===== src/rtl/free_list_pkg.sv =====
// Shared rename-stage definitions: physical register file sizing and the PREG index type.
`ifndef PHYS_REG_SZ
`define PHYS_REG_SZ 64
`endif
`ifndef PHYS_REG_IDX_SZ
`define PHYS_REG_IDX_SZ 5
`endif

package free_list_pkg;
  typedef logic [`PHYS_REG_IDX_SZ:0] PREG;
endpackage


===== src/rtl/free_list.sv =====
// Circular-buffer free list of physical register indices for rename/retire/restore.
// Optional: FREE_LIST_BYPASS_EN (empty-list free-to-alloc bypass), DEBUG_PRINT (negedge dump).
`ifndef PHYS_REG_SZ
`define PHYS_REG_SZ 64
`endif
`ifndef PHYS_REG_IDX_SZ
`define PHYS_REG_IDX_SZ 5
`endif

module free_list
  import free_list_pkg::*;
#(
  parameter int PHYS_REGS = `PHYS_REG_SZ,
  parameter int IDX_W     = `PHYS_REG_IDX_SZ + 1
) (
  input  logic                         clk,
  input  logic                         reset,
  input  logic                         alloc_req,
  output logic                         alloc_valid,
  output logic [IDX_W-1:0]             alloc_preg,
  input  logic                         free_enable,
  input  logic [IDX_W-1:0]             free_preg_idx,
  input  logic                         restore_enable,
  output logic [$clog2(PHYS_REGS):0]   free_count
);

  localparam int PTR_W = IDX_W + 1;
  localparam int CNT_W = $clog2(PHYS_REGS) + 1;

  logic [IDX_W-1:0] entries [PHYS_REGS];
  logic [PTR_W-1:0] head, tail, retire_head;
  logic [PTR_W-1:0] head_nxt, tail_nxt, retire_head_nxt;
  logic             bypass, do_alloc, push;

  assign free_count = CNT_W'(tail - head);

  always_comb begin
    bypass = 1'b0;
`ifdef FREE_LIST_BYPASS_EN
    bypass = (free_count == '0) && free_enable && (free_preg_idx != '0) && !restore_enable;
`endif
    alloc_valid = ((free_count != '0) && !restore_enable) || bypass;
    alloc_preg  = bypass ? free_preg_idx : entries[head[IDX_W-1:0]];
  end

  // Preg 0 is the shared reset mapping and never re-enters the list.
  assign do_alloc = alloc_req && alloc_valid;
  assign push     = free_enable && (free_preg_idx != '0);

  always_comb begin
    tail_nxt        = tail + PTR_W'(push);
    retire_head_nxt = retire_head + PTR_W'(free_enable);
    if (restore_enable)
      head_nxt = retire_head + PTR_W'(free_enable);
    else
      head_nxt = head + PTR_W'(do_alloc);
  end

  always_ff @(posedge clk or posedge reset) begin
    if (reset) begin
      head        <= '0;
      retire_head <= '0;
      tail        <= PTR_W'(PHYS_REGS - 1);
      for (int i = 0; i < PHYS_REGS; i++)
        entries[i] <= IDX_W'(i + 1);
    end else begin
      head        <= head_nxt;
      tail        <= tail_nxt;
      retire_head <= retire_head_nxt;
      if (push)
        entries[tail[IDX_W-1:0]] <= free_preg_idx;
    end
  end

  // Retiring with no outstanding allocation, or overfilling, means upstream is broken.
  a_retire_underflow: assert property (@(posedge clk) disable iff (reset)
    !(free_enable && (retire_head == head)));
  a_push_overflow: assert property (@(posedge clk) disable iff (reset)
    !(push && (free_count == CNT_W'(PHYS_REGS))));

`ifdef DEBUG_PRINT
  function automatic void print_free_list();
    $display("free_list head=%0d tail=%0d retire_head=%0d count=%0d",
             head, tail, retire_head, free_count);
    for (int i = 0; i < PHYS_REGS; i++)
      $display("  [%0d] %0d", i, entries[i]);
  endfunction

  always @(negedge clk) print_free_list();
`endif

endmodule


===== config.mk =====
export PLATFORM = asap7
export DESIGN_NAME = free_list
export DESIGN_NICKNAME = d
export VERILOG_FILES = /design/src/rtl/free_list_pkg.sv /design/src/rtl/free_list.sv
export SDC_FILE = /design/constraint.sdc
export NUM_CORES = 1
export LEC_CHECK = 0
export BUFFER_PORTS_ARGS = -buffer_cell BUFx4_ASAP7_75t_R
export CAP_MARGIN = 10
export CORE_AREA = 1 1 32.4 32.6
export CORNER = WC
export DETAILED_ROUTE_END_ITERATION = 8
export DIE_AREA = 0 0 33.4 33.6
export GPL_ROUTABILITY_DRIVEN = 1
export HOLD_SLACK_MARGIN = 6.0
export SLEW_MARGIN = 40
export SYNTH_ARGS = -nofsm -noshare
export SYNTH_HDL_FRONTEND = slang
export SYNTH_SLANG_ARGS = --single-unit

===== constraint.sdc =====
# times in ps, capacitances in fF
create_clock -name clk -period 3390 [get_ports clk]
set_clock_uncertainty 20 [all_clocks]
set_input_delay 169.5 -clock clk [delete_from_list [all_inputs] [get_ports clk]]
set_output_delay 169.5 -clock clk [all_outputs]
set_load 1 [all_outputs]

Yosys cells after proc, flatten, opt, wreduce, memory -nomap -nowiden
Cells that the tools add are included.
Cells by class
  add/subtract/negate cells: 4
  magnitude comparators: 3
  mux-type cells: 7
  bitwise logic cells: 2
  reductions and logical operators: 7
Operator list (count)
  384-bit bitwise mux: 1
  6-bit binary-select mux with 6-bit select: 1
  6-bit demux with 6-bit select: 1
  7-bit by 1-bit adder with 7-bit output: 3
  6-bit two-way mux: 3
  7-bit >= comparator, second input constant: 2
  6-bit NOT with 7-bit output: 2
  7-bit by 1-bit < comparator with 1-bit output, second input constant: 1
  7-bit two-way mux: 1
  7-bit nonzero test: 1
  7-bit subtractor: 1
  6-bit nonzero test: 1
  1-bit logical AND: 4
  1-bit zero test: 1
Storage, ports and cells
  bits in registers: 405
  logic and storage cells: 90

Logic depth before layout (Yosys ltp)
Gate-level depths: netlist of run 1.
  depth in word-level cells: 6
  depth in mapped cells: 16

Worst setup path before layout of run 1
OpenSTA, ideal clock, no wires.
  path type: reg2out
  start point: register head[0]
  end point: output alloc_valid
  data arrival time: 680.5 ps
  data required time: 3200.5 ps
  slack: 2520.0 ps
  cell stages (with the launch flop): 15
  buffers on the path: 4
  path through: DFFASRHQNx1 > INVx1 > BUFx2 > BUFx2 > BUFx3 > NAND2x1 > FAx1 > INVx1 > MAJx2 > MAJx2 > XNOR2x1 > OR4x1 > OR4x2 > BUFx12f > AND2x2
On the way
  cells in the longest elaborated chain, start to end: 3
Ends and longest elaborated chain
  from (decl): RTL line free_list.sv:31  | logic [PTR_W-1:0] head, tail, retire_head;
  from (signal assigned): RTL line free_list.sv:67  | head <= head_nxt;
  7-bit subtractor: RTL line free_list.sv:35  | assign free_count = CNT_W'(tail - head);
  via free_count[4]: RTL line free_list.sv:24  | output logic [$clog2(PHYS_REGS):0] free_count
  7-bit nonzero test: RTL line free_list.sv:42  | alloc_valid = ((free_count != '0) && !restore_enable) || bypass;
  1-bit logical AND: RTL line free_list.sv:42
  to (decl): RTL line free_list.sv:19  | output logic alloc_valid,
The timed path passes the listed nets, and every way through them passes these cells.

Final worst setup path of run 1
  start point: register head[0]
  end point: output alloc_preg[2]
On the way
  cells in the longest elaborated chain, start to end: 4
Ends and longest elaborated chain
  6-bit NOT with 7-bit output (not written as such): RTL line free_list.sv:43  | alloc_preg = bypass ? free_preg_idx : entries[head[IDX_W-1:0]];
  6-bit binary-select mux with 6-bit select: RTL line free_list.sv:43
  6-bit two-way mux (not written as such) (2 in series): RTL line free_list.sv:43
  to (decl): RTL line free_list.sv:20  | output logic [IDX_W-1:0] alloc_preg,
No other way between the ends. The select of a mux whose other input is x is not followed.

==> results.rst, run 1 <==
.. list-table::
   :header-rows: 1

   * - Metric
     - Value
   * - Length of routed wiring on M2
     - 3170 um
   * - Average instance area after synthesis
     - 0.144 um^2
   * - IO Count
     - 25
   * - Endpoint arrival time on the critical path
     - 947 ps
   * - First-pass iteration count of the detailed router
     - 4
   * - Maxcap violations
     - 0
   * - Effective utilization at floorplan
     - 0.328
   * - Number of distinct library cells after synthesis
     - 39
   * - Synthesis warning total
     - 1
   * - Non-filler cells in the finished layout
     - 2892
   * - Fmax achieved
     - 880 MHz
   * - Final hold violation count
     - 0
   * - Endpoints failing setup
     - 0
   * - Yosys top cell area share
     - 0.476
   * - CTS tree
     - built
   * - Commonest cells in the synthesized netlist
     - NAND2x1_ASAP7_75t_R (514), DFFASRHQNx1_ASAP7_75t_R (405), OA21x2_ASAP7_75t_R (387), BUFx2_ASAP7_75t_R (194), OA211x2_ASAP7_75t_R (161)
   * - Maximum number of pins on one net before global-route repair
     - 87
   * - Leakage power
     - 3280 nW
   * - Proportion of register bits with asynchronous set or reset after synthesis
     - 1.00
   * - Kind of start point of the critical path
     - flop
   * - Number of buffers added by the clock tree synthesis step
     - 24
   * - Hold WC Path Type
     - input pin to asynchronous set/reset pin
   * - Dominant cell by count in the synthesized netlist
     - NAND2x1_ASAP7_75t_R
   * - Sink count of the clock tree
     - 405
   * - Final standard cell utilization of the core
     - 0.367
   * - Leading area contributor after synthesis
     - DFFASRHQNx1_ASAP7_75t_R
   * - Via density per instance
     - 7.82
   * - Post-synth design cell area
     - 322 um^2
   * - Worst Path Class, Setup
     - flop to primary output
   * - HPWL after detailed placement
     - 5220 um
   * - Number of buffers inserted by post-CTS setup repair
     - 0
   * - Final wirelength
     - 7940 um
   * - Die W
     - 33.4 um
   * - Final Max Tran Viols
     - 0
   * - # resized after CTS
     - 0
   * - Power, Total
     - 0.000628 W
   * - Antenna Diode Count
     - 0
   * - Seq cells post-synth
     - 405
   * - DR WL/cell
     - 2.75 um
   * - Global-route wire length before repair
     - 11900 um
   * - Floorplan die area
     - 0.00112 mm^2
   * - Hold Buf Count CTS
     - 0
   * - Crit end category
     - primary output
   * - Status
     - finished, final reports clean
   * - Worst supply voltage drop on vdd
     - 0.872 mV
   * - Cell mode on critical path
     - OA21x2_ASAP7_75t_R
   * - Depth of the worst register-to-register path
     - 13
   * - Overall overflow remaining after global route
     - 0
   * - Worst slew pin tran
     - 190 ps
   * - Buffer levels on the longest clock path
     - 3
   * - Worst-path fanout max
     - 42
   * - Clock insertion delay at the later pin of the skew report
     - 140 ps
   * - Post-Route Setup TNS
     - 0 ps
   * - Fraction of final layout cells sized beyond drive strength 1
     - 0.323
   * - Clock period minus worst slack
     - 1137 ps
   * - H-tree Lvls
     - 1
   * - Unrepaired setup endpoints after global routing
     - false
   * - Sum of M3 wire segment lengths after detailed routing
     - 3810 um
   * - Top_reg_cell synth
     - DFFASRHQNx1_ASAP7_75t_R
   * - Height of the die
     - 33.6 um
   * - Number of fillers in the final layout
     - 4486
   * - Number of placed instances with taps included
     - 2817
   * - Final clock period utilization by the worst path
     - 0.335
   * - Max-Slew Margin vs Limit
     - 0.406
   * - Iteration-0 DRC count of the detailed router
     - 659
   * - Buffers added on ports
     - 24
   * - Slowest stage cell on the critical path
     - BUFx2_ASAP7_75t_R
   * - Post-detailed-route DRC marker count
     - 0
   * - Data required time of the critical path
     - 3201 ps
   * - Net count, final
     - 2595
   * - Core box area
     - 983 um^2
   * - CTS root buffer
     - BUFx8_ASAP7_75t_R
   * - Crit path largest cell delay
     - 97 ps
   * - Routed via count
     - 22603
   * - Worst reg2reg setup slack
     - 2585 ps
   * - Power Dens Cells
     - 1740 mW/mm^2
   * - Core Rows
     - 116
   * - Total GRT Usage
     - 0.0834
   * - Number of antenna-violating nets in the routed design
     - 0
   * - P&R area growth vs syn
     - 11.8%
   * - Worst Hold Margin
     - 32.1 ps
   * - Part of the Yosys area used for sequential elements
     - 0.476
   * - Critical path cell sequence
     - BUFx6f -> BUFx16f -> INVx4 -> BUFx5 -> BUFx2 -> AO21x1 -> OA21x2 -> OAI21x1 -> OA211x2 -> OA21x2 -> OR3x1 -> AND2x2 -> BUFx4
   * - Count of mapped cells out of synthesis
     - 2243
   * - Register clock-pin slew on the reported worst setup and hold paths
     - 24 ps
   * - Cells taking the most area after synthesis
     - DFFASRHQNx1_ASAP7_75t_R (48%), NAND2x1_ASAP7_75t_R (14%), OA21x2_ASAP7_75t_R (12%)
   * - Routability cong.
     - 0.581
   * - Number of global-route vias before repair
     - 19355
   * - Wire length on M4
     - 878 um
## through the flow
step                      setup WS, ps  cell area [um^2]
final                             2253               360
after global routing              2226               360
after CTS                         2161               354
after detailed placement          2313               344
after global placement            2327               338
after floorplan                    205               340
## sequential cells by signal (all words and copies together) (netlist names)
register     cells
head             7
entries        384
retire_head      7
tail             7
## final timing paths
kind                                      end    startpoint
worst max-delay path            alloc_preg[2]       head[0]
worst min-delay path             entries[365]         reset
worst max register to register        head[6]       head[0]
worst min register to register   entries[227]  entries[227]
max in group asynchronous        entries[205]         reset
min in group clk                 entries[227]  entries[227]
## kinds of logic after synthesis
family,synth area share
XOR/XNOR,0.00900
AND/OR/NAND/NOR,0.216
other,0.000136
AO/OA/AOI/OAI,0.227
buffers and inverters,0.0695
adder cells (fa/ha/maj),0.00185
flip-flops,0.476
## worst max-delay path, delay by kind of cell, from the launching register on
kind / cells / cell delay (ps)
buf+inv: 6 / 367
compound gates: 5 / 197
simple gates: 2 / 100
flops: 1 / 93
## routing by layer
layer	global-route usage	vias to the layer above	part of all wire
M4	0.0179	78	0.11
M6	0	0	0
M7	0	-	0
M1	-	7761	-
M5	0.00731	0	0.011
M3	0.164	1495	0.48
M2	0.219	13269	0.40
## layout make-up
type	count	area, um^2	share of cell area
clock inverter	7	0.569	0.00158
timing repair buffer	117	17.5	0.0486
tie	405	17.7	0.0492
clock buffer	37	9.42	0.0261
tap	291	8.49	0.0236
multi-input combinational	1484	146	0.406
inverter	146	6.68	0.0185
sequential	405	154	0.426
## layout by cell type, fill, tap and decap left out, types with 6 or more instances in the layout
master                     n
AND2x2_ASAP7_75t_R        54
AND3x1_ASAP7_75t_R        20
AO21x1_ASAP7_75t_R        60
AOI211x1_ASAP7_75t_R      28
AOI21x1_ASAP7_75t_R       10
BUFx10_ASAP7_75t_R         9
BUFx12f_ASAP7_75t_R        7
BUFx16f_ASAP7_75t_R       39
BUFx2_ASAP7_75t_R         11
BUFx3_ASAP7_75t_R         32
BUFx4_ASAP7_75t_R         25
BUFx5_ASAP7_75t_R          9
BUFx6f_ASAP7_75t_R        10
BUFx8_ASAP7_75t_R          6
DFFASRHQNx1_ASAP7_75t_R  405
INVx1_ASAP7_75t_R        139
INVx4_ASAP7_75t_R          7
NAND2x1_ASAP7_75t_R      514
NOR2x1_ASAP7_75t_R        10
OA211x2_ASAP7_75t_R      161
OA21x2_ASAP7_75t_R       387
OAI21x1_ASAP7_75t_R       15
OR2x2_ASAP7_75t_R         40
OR3x1_ASAP7_75t_R        109
OR4x1_ASAP7_75t_R         31
TIEHIx1_ASAP7_75t_R      405
XNOR2x2_ASAP7_75t_R       10
XOR2x2_ASAP7_75t_R         7
## power breakdown
| group | internal, W | leakage (nW) | switching (W) | total [W] |
|---|---|---|---|---|
| clock network | 0.0000461 | 209 | 0.0000396 | 0.0000859 |
| logic | 0.000167 | 1960 | 0.000132 | 0.000301 |
| registers | 0.000197 | 1120 | 0.0000438 | 0.000242 |
No activity file was read; power rests on OpenSTA's default activity.
==> run 2: changes to the inputs <==
Clock period 3390 ps to 1030 ps, I/O delays scaled along.
==> results.rst, run 2 (same netlist as run 1, synthesis figures left out) <==
.. list-table::
   :header-rows: 1

   * - Metric
     - Value
   * - Status
     - finished, final reports clean
   * - Floorplan die area
     - 0.00112 mm^2 (unchanged)
   * - Antenna Diode Count
     - 0 (unchanged)
   * - Height of the die
     - 33.6 um (unchanged)
   * - Via density per instance
     - 7.73 (-1.1%)
   * - Slowest stage cell on the critical path
     - DFFASRHQNx1_ASAP7_75t_R
   * - Core Rows
     - 116 (unchanged)
   * - Core box area
     - 983 um^2 (unchanged)
   * - Fraction of final layout cells sized beyond drive strength 1
     - 0.327 (+0.00427)
   * - First element of the critical path
     - head[1]
   * - Cell mode on critical path
     - OR3x1_ASAP7_75t_R
   * - Buffer levels on the longest clock path
     - 3 (unchanged)
   * - Number of global-route vias before repair
     - 19523 (+0.87%)
   * - H-tree Lvls
     - 1 (unchanged)
   * - Number of buffers added by the clock tree synthesis step
     - 24 (unchanged)
   * - P&R area growth vs syn
     - 11.6%
   * - Crit end category
     - primary output
   * - Sum of M3 wire segment lengths after detailed routing
     - 3880 um (+1.8%)
   * - Biggest register
     - entries
   * - Register clock-pin slew on the reported worst setup and hold paths
     - 24 ps (about the same)
   * - Net count, final
     - 2611 (+0.62%)
   * - Overall overflow remaining after global route
     - 0 (unchanged)
   * - Total GRT Usage
     - 0.0820 (-0.00136)
   * - Worst slew pin tran
     - 198 ps (+7.69 ps)
   * - IO Count
     - 25 (unchanged)
   * - Die W
     - 33.4 um (unchanged)
   * - Startpoint of the worst-slack reg-to-reg timing path
     - head[0]
   * - Clock period minus worst slack
     - 930 ps
   * - Effective utilization at floorplan
     - 0.328 (unchanged)
   * - Post-Route Setup TNS
     - 0 ps (unchanged)
   * - Endpoints failing setup
     - 0 (unchanged)
   * - Length of routed wiring on M2
     - 3030 um (-4.4%)
   * - DR WL/cell
     - 2.68 um (-2.5%)
   * - CTS tree
     - built
   * - First-pass iteration count of the detailed router
     - 6 (+2)
   * - Final clock period utilization by the worst path
     - 0.903
   * - Unrepaired setup endpoints after global routing
     - false
   * - Iteration-0 DRC count of the detailed router
     - 570 (-14%)
   * - Final Max Tran Viols
     - 0 (unchanged)
   * - Final hold violation count
     - 0 (unchanged)
   * - Data required time of the critical path
     - 959 ps (-2242 ps)
   * - Max-Slew Margin vs Limit
     - 0.382 (-0.0240)
   * - Maxcap violations
     - 0 (unchanged)
   * - Worst hold path startpoint
     - free_preg_idx[3]
   * - Fmax achieved
     - 1080 MHz
   * - Sink count of the clock tree
     - 405 (unchanged)
   * - Kind of start point of the critical path
     - flop
   * - Maximum number of pins on one net before global-route repair
     - 73 (-16%)
   * - Most used cells in the layout excluding fill and tap cells
     - NAND2x1_ASAP7_75t_R (514), DFFASRHQNx1_ASAP7_75t_R (405), TIEHIx1_ASAP7_75t_R (405)
   * - Clock insertion delay at the later pin of the skew report
     - 137 ps (-3 ps)
   * - Worst supply voltage drop on vdd
     - 2.47 mV (+180%)
   * - Number of fillers in the final layout
     - 4524 (+0.85%)
   * - Power Dens Cells
     - 5670 mW/mm^2 (+230%)
   * - Number of flip-flops under the largest register name
     - 384 (unchanged)
   * - Critical path cell sequence
     - BUFx6f -> BUFx2 -> NAND2x1 -> OA211x2 -> OR3x1 -> AO33x2 -> OR3x1 -> AND2x2 -> BUFx4
   * - Buffers added on ports
     - 24 (unchanged)
   * - Post-detailed-route DRC marker count
     - 0 (unchanged)
   * - CTS root buffer
     - BUFx8_ASAP7_75t_R
   * - Worst-path fanout max
     - 69 (+64%)
   * - Crit path largest cell delay
     - 133 ps (+36 ps)
   * - Most frequent standard cell in the layout excluding fill and tap cells
     - NAND2x1_ASAP7_75t_R
   * - HPWL after detailed placement
     - 5040 um (-3.4%)
   * - Power, Total
     - 0.00204 W (+220%)
   * - Global-route wire length before repair
     - 11700 um (-1.0%)
   * - Hold WC Path Type
     - input pin to flop
   * - Wire length on M4
     - 761 um (-13%)
   * - Routed via count
     - 22480 (-0.54%)
   * - Routability cong.
     - 0.583 (+0.24%)
   * - Worst Path Class, Setup
     - flop to primary output
   * - Leakage power
     - 3250 nW (-1.0%)
   * - Endpoint arrival time on the critical path
     - 859 ps (-88 ps)
   * - Number of antenna-violating nets in the routed design
     - 0 (unchanged)
   * - Final wirelength
     - 7780 um (-2.0%)
## run 2: critical path, delay by kind of cell, from the launching register on
kind / cells / cell delay, ps
AND/OR/NAND/NOR: 4 / 174
flip-flops: 1 / 133
AO/OA/AOI/OAI: 2 / 122
buffers and inverters: 3 / 259
## run 2: final cells by class
class / count / area, um^2 / area share
timing repair buffer: 133 / 16.9 / 0.0470
clock buffer: 35 / 9.11 / 0.0253
inverter: 146 / 6.82 / 0.0190
multi-input combinational: 1484 / 146 / 0.407
tie: 405 / 17.7 / 0.0493
sequential: 405 / 154 / 0.427
clock inverter: 8 / 0.656 / 0.00182
tap: 291 / 8.49 / 0.0236
## run 2: through the flow
| stage | cell area [um^2] | instances | worst slack, ps | util | hold WS [ps] |
|---|---|---|---|---|---|
| finish | 360 | 2907 | 99.8 | 0.366 | 14.9 |
| floorplan | 340 | 2647 | 202 | - | 52.5 |
| CTS | 355 | 2882 | 91.5 | 0.362 | 6.97 |
| global route | 360 | 2907 | 69.9 | 0.366 | 6.59 |
| global placement | 338 | 2788 | 228 | 0.344 | 64.3 |
| detailed placement | 343 | 2813 | 244 | 0.350 | 64.7 |
## run 2: timing repair
item	CTS	global route
endpoints found under the hold margin	234	0
hold buffers	26	0
setup buffers	0	0
## run 2: per-layer routing
layer	track usage	vias to the layer above	share of wire
M7	0	-	0
M6	0	0	0
M5	0.00885	0	0.015
M4	0.0143	78	0.098
M3	0.169	1399	0.50
M2	0.208	13212	0.39
M1	-	7791	-
## run 2: power breakdown
| part | switching (W) | leakage (nW) | internal [W] |
|---|---|---|---|
| logic | 0.000429 | 1930 | 0.000541 |
| registers | 0.000141 | 1120 | 0.000648 |
| clock network | 0.000130 | 205 | 0.000147 |
| total | 0.000700 | 3250 | 0.00134 |
## run 2: path summary, 6_finish.rpt
path / cells past startpoint / endpoint / slack (ps)
max: 9 / alloc_preg[2] / 100
min: 3 / entries[171] / 15
max reg2reg: 13 / head[3] / 265
min reg2reg: 1 / entries[275] / 64
max in group asynchronous: 8 / entries[33] / 765
min in group asynchronous: 6 / entries[244] / 38
==> run 3: changes to the inputs <==
--- a/constraint.sdc
+++ b/constraint.sdc
@@ -4,3 +4,3 @@
 set_input_delay 51.5 -clock clk [delete_from_list [all_inputs] [get_ports clk]]
 set_output_delay 51.5 -clock clk [all_outputs]
-set_load 1 [all_outputs]
+set_load 0.5 [all_outputs]
==> results.rst, run 3 (same netlist as run 1, synthesis figures left out) <==
.. list-table::
   :header-rows: 1

   * - Metric
     - Value
   * - Fmax achieved
     - 1070 MHz (about the same)
   * - Sink count of the clock tree
     - 405 (unchanged)
   * - Clock insertion delay at the later pin of the skew report
     - 141 ps (+4 ps)
   * - Power Dens Cells
     - 5690 mW/mm^2 (+0.40%)
   * - Buffers added on ports
     - 24 (unchanged)
   * - Maximum number of pins on one net before global-route repair
     - 74 (+1.4%)
   * - Number of fillers in the final layout
     - 4543 (+0.42%)
   * - Floorplan die area
     - 0.00112 mm^2 (unchanged)
   * - Crit end category
     - primary output
   * - Number of flip-flops under the largest register name
     - 384 (unchanged)
   * - Post-detailed-placement cell area
     - 343 um^2 (-0.14%)
   * - Flop pwr share
     - 0.387 (about the same)
   * - Die W
     - 33.4 um (unchanged)
   * - Worst-path fanout max
     - 42 (-39%)
   * - CTS root buffer
     - BUFx8_ASAP7_75t_R
   * - Depth of the worst register-to-register path
     - 12 (-1)
   * - Core box area
     - 983 um^2 (unchanged)
   * - Worst supply voltage drop on vdd
     - 2.80 mV (+13%)
   * - Biggest register
     - entries
   * - Global-route wire length before repair
     - 11700 um (-0.43%)
   * - Overall overflow remaining after global route
     - 0 (unchanged)
   * - Final Max Tran Viols
     - 0 (unchanged)
   * - Maxcap violations
     - 0 (unchanged)
   * - Number of antenna-violating nets in the routed design
     - 0 (unchanged)
   * - Endpoints failing setup
     - 0 (unchanged)
   * - Leakage power
     - 3260 nW (+0.28%)
   * - Total GRT Usage
     - 0.0818 (-0.000219)
   * - Endpoint arrival time on the critical path
     - 859 ps (about the same)
   * - First-pass iteration count of the detailed router
     - 4 (-2)
   * - Worst Path Class, Setup
     - flop to primary output
   * - DR WL/cell
     - 2.67 um (-0.45%)
   * - Data required time of the critical path
     - 959 ps (about the same)
   * - Post-detailed-route DRC marker count
     - 0 (unchanged)
   * - Switching power share of the total
     - 0.339 (-0.00368)
   * - CTS tree
     - built
   * - Core Rows
     - 116 (unchanged)
   * - Power spent charging and discharging nets
     - 0.000696 W (-0.63%)
   * - Relative contribution of combinational cells to total power
     - 0.474 (-0.003)
   * - Hold Buf Count CTS
     - 23 (-12%)
   * - Number of buffers inserted by post-CTS setup repair
     - 0 (unchanged)
   * - Kind of start point of the critical path
     - flop
   * - Hold WC Path Type
     - input pin to asynchronous set/reset pin
   * - Internal power of the cells
     - 0.00135 W (+1.0%)
   * - Clock period minus worst slack
     - 931 ps (+0.800 ps)
   * - Via density per instance
     - 7.71 (-0.29%)
   * - Antenna Diode Count
     - 0 (unchanged)
   * - Unrepaired setup endpoints after global routing
     - false
   * - Final wirelength
     - 7750 um (-0.49%)
   * - Clk network pwr share
     - 0.140 (+0.004)
   * - Iteration-0 DRC count of the detailed router
     - 587 (+3.0%)
   * - Status
     - finished, final reports clean
   * - P&R area growth vs syn
     - 11.6% (about the same)
   * - HPWL after detailed placement
     - 5000 um (-0.76%)
   * - Register clock-pin slew on the reported worst setup and hold paths
     - 23 ps (-2 ps)
   * - IO Count
     - 25 (unchanged)
   * - Fraction of final layout cells sized beyond drive strength 1
     - 0.326 (-0.000640)
   * - Routability cong.
     - 0.569 (-2.3%)
   * - Height of the die
     - 33.6 um (unchanged)
   * - Net count, final
     - 2611 (unchanged)
   * - Max-Slew Margin vs Limit
     - 0.408 (+0.0257)
   * - Final instance area
     - 360 um^2 (about the same)
   * - Most frequent standard cell in the layout excluding fill and tap cells
     - NAND2x1_ASAP7_75t_R
   * - Worst slew pin tran
     - 190 ps (-8.21 ps)
   * - Routed via count
     - 22406 (-0.33%)
   * - Final hold violation count
     - 0 (unchanged)
   * - H-tree Lvls
     - 1 (unchanged)
   * - Number of global-route vias before repair
     - 19384 (-0.71%)
   * - Buffer levels on the longest clock path
     - 3 (unchanged)
   * - Number of buffers added by the clock tree synthesis step
     - 25 (+4.2%)
   * - Final clock period utilization by the worst path
     - 0.904 (about the same)
   * - Effective utilization at floorplan
     - 0.328 (unchanged)
   * - Post-Route Setup TNS
     - 0 ps (unchanged)
   * - Most used cells in the layout excluding fill and tap cells
     - NAND2x1_ASAP7_75t_R (514), DFFASRHQNx1_ASAP7_75t_R (405), TIEHIx1_ASAP7_75t_R (405)
run 3: changes by cell type in the layout (fill, tap and decap cells not counted), moves of 3 or more:
cell	delta
BUFx3_ASAP7_75t_R	+4
BUFx12_ASAP7_75t_R	-6
BUFx10_ASAP7_75t_R	+5
BUFx16f_ASAP7_75t_R	+4
INVx3_ASAP7_75t_R	-3
BUFx12f_ASAP7_75t_R	-3
BUFx4_ASAP7_75t_R	-3
run 3: critical path, stage by stage, from the launching register on:
cell and delay [ps]:
DFFASRHQNx1_ASAP7_75t_R 163, BUFx5_ASAP7_75t_R 95, AND2x2_ASAP7_75t_R 107, OA211x2_ASAP7_75t_R 88, OR4x1_ASAP7_75t_R 65, AO21x1_ASAP7_75t_R 44
AND4x1_ASAP7_75t_R 33, AO21x1_ASAP7_75t_R 46, BUFx4_ASAP7_75t_R 46
run 3: metrics by stage:
step / instances / setup WS [ps] / power [W] / utilization / hold WS [ps]
finish: 2906 / 99.0 / 0.00205 / 0.366 / 12.4
global route: 2906 / 81.9 / 0.00212 / 0.366 / 7.66
CTS: 2879 / 110 / 0.00203 / 0.361 / 6.33
detailed placement: 2813 / 268 / 0.00174 / 0.349 / 65.1
global placement: 2787 / 235 / 0.00172 / 0.344 / 64.2
floorplan: 2647 / 202 / 0.00159 / - / 52.5
run 3: worst paths after layout:
path / start / end / slack (ps)
worst max-delay path: head[1] / alloc_preg[4] / 99
worst min-delay path: reset / entries[295] / 12
worst max register to register: head[0] / head[1] / 276
worst min register to register: entries[185] / entries[185] / 64
max in group asynchronous: reset / entries[37] / 640
min in group clk: free_preg_idx[2] / entries[122] / 13
run 3: layer usage:
layer	GRT usage	routed length [um]
M2	0.209	3050
M3	0.165	3780
M4	0.0149	765
M5	0.0106	143
M6	0	4
M7	0	0
run 3: power by group through the flow:
stage                     combinational (W)  clock [W]  sequential [W]
after floorplan                    0.000810          0        0.000776
after CTS                          0.000947   0.000289        0.000794
after global routing                0.00102   0.000301        0.000803
after detailed placement           0.000940          0        0.000800
final                              0.000971   0.000286        0.000792
after global placement             0.000920          0        0.000799
run 3: final cells by class:
| cell class | instances | area, um^2 | share of cell area |
|---|---|---|---|
| Tie cell | 405 | 17.7 | 0.0492 |
| Inverter | 146 | 6.81 | 0.0189 |
| Clock buffer | 38 | 9.70 | 0.0269 |
| Sequential cell | 405 | 154 | 0.427 |
| Timing Repair Buffer | 132 | 16.7 | 0.0464 |
| Clock inverter | 5 | 0.481 | 0.00134 |
| Multi-Input combinational cell | 1484 | 146 | 0.407 |
| Tap cell | 291 | 8.49 | 0.0236 |
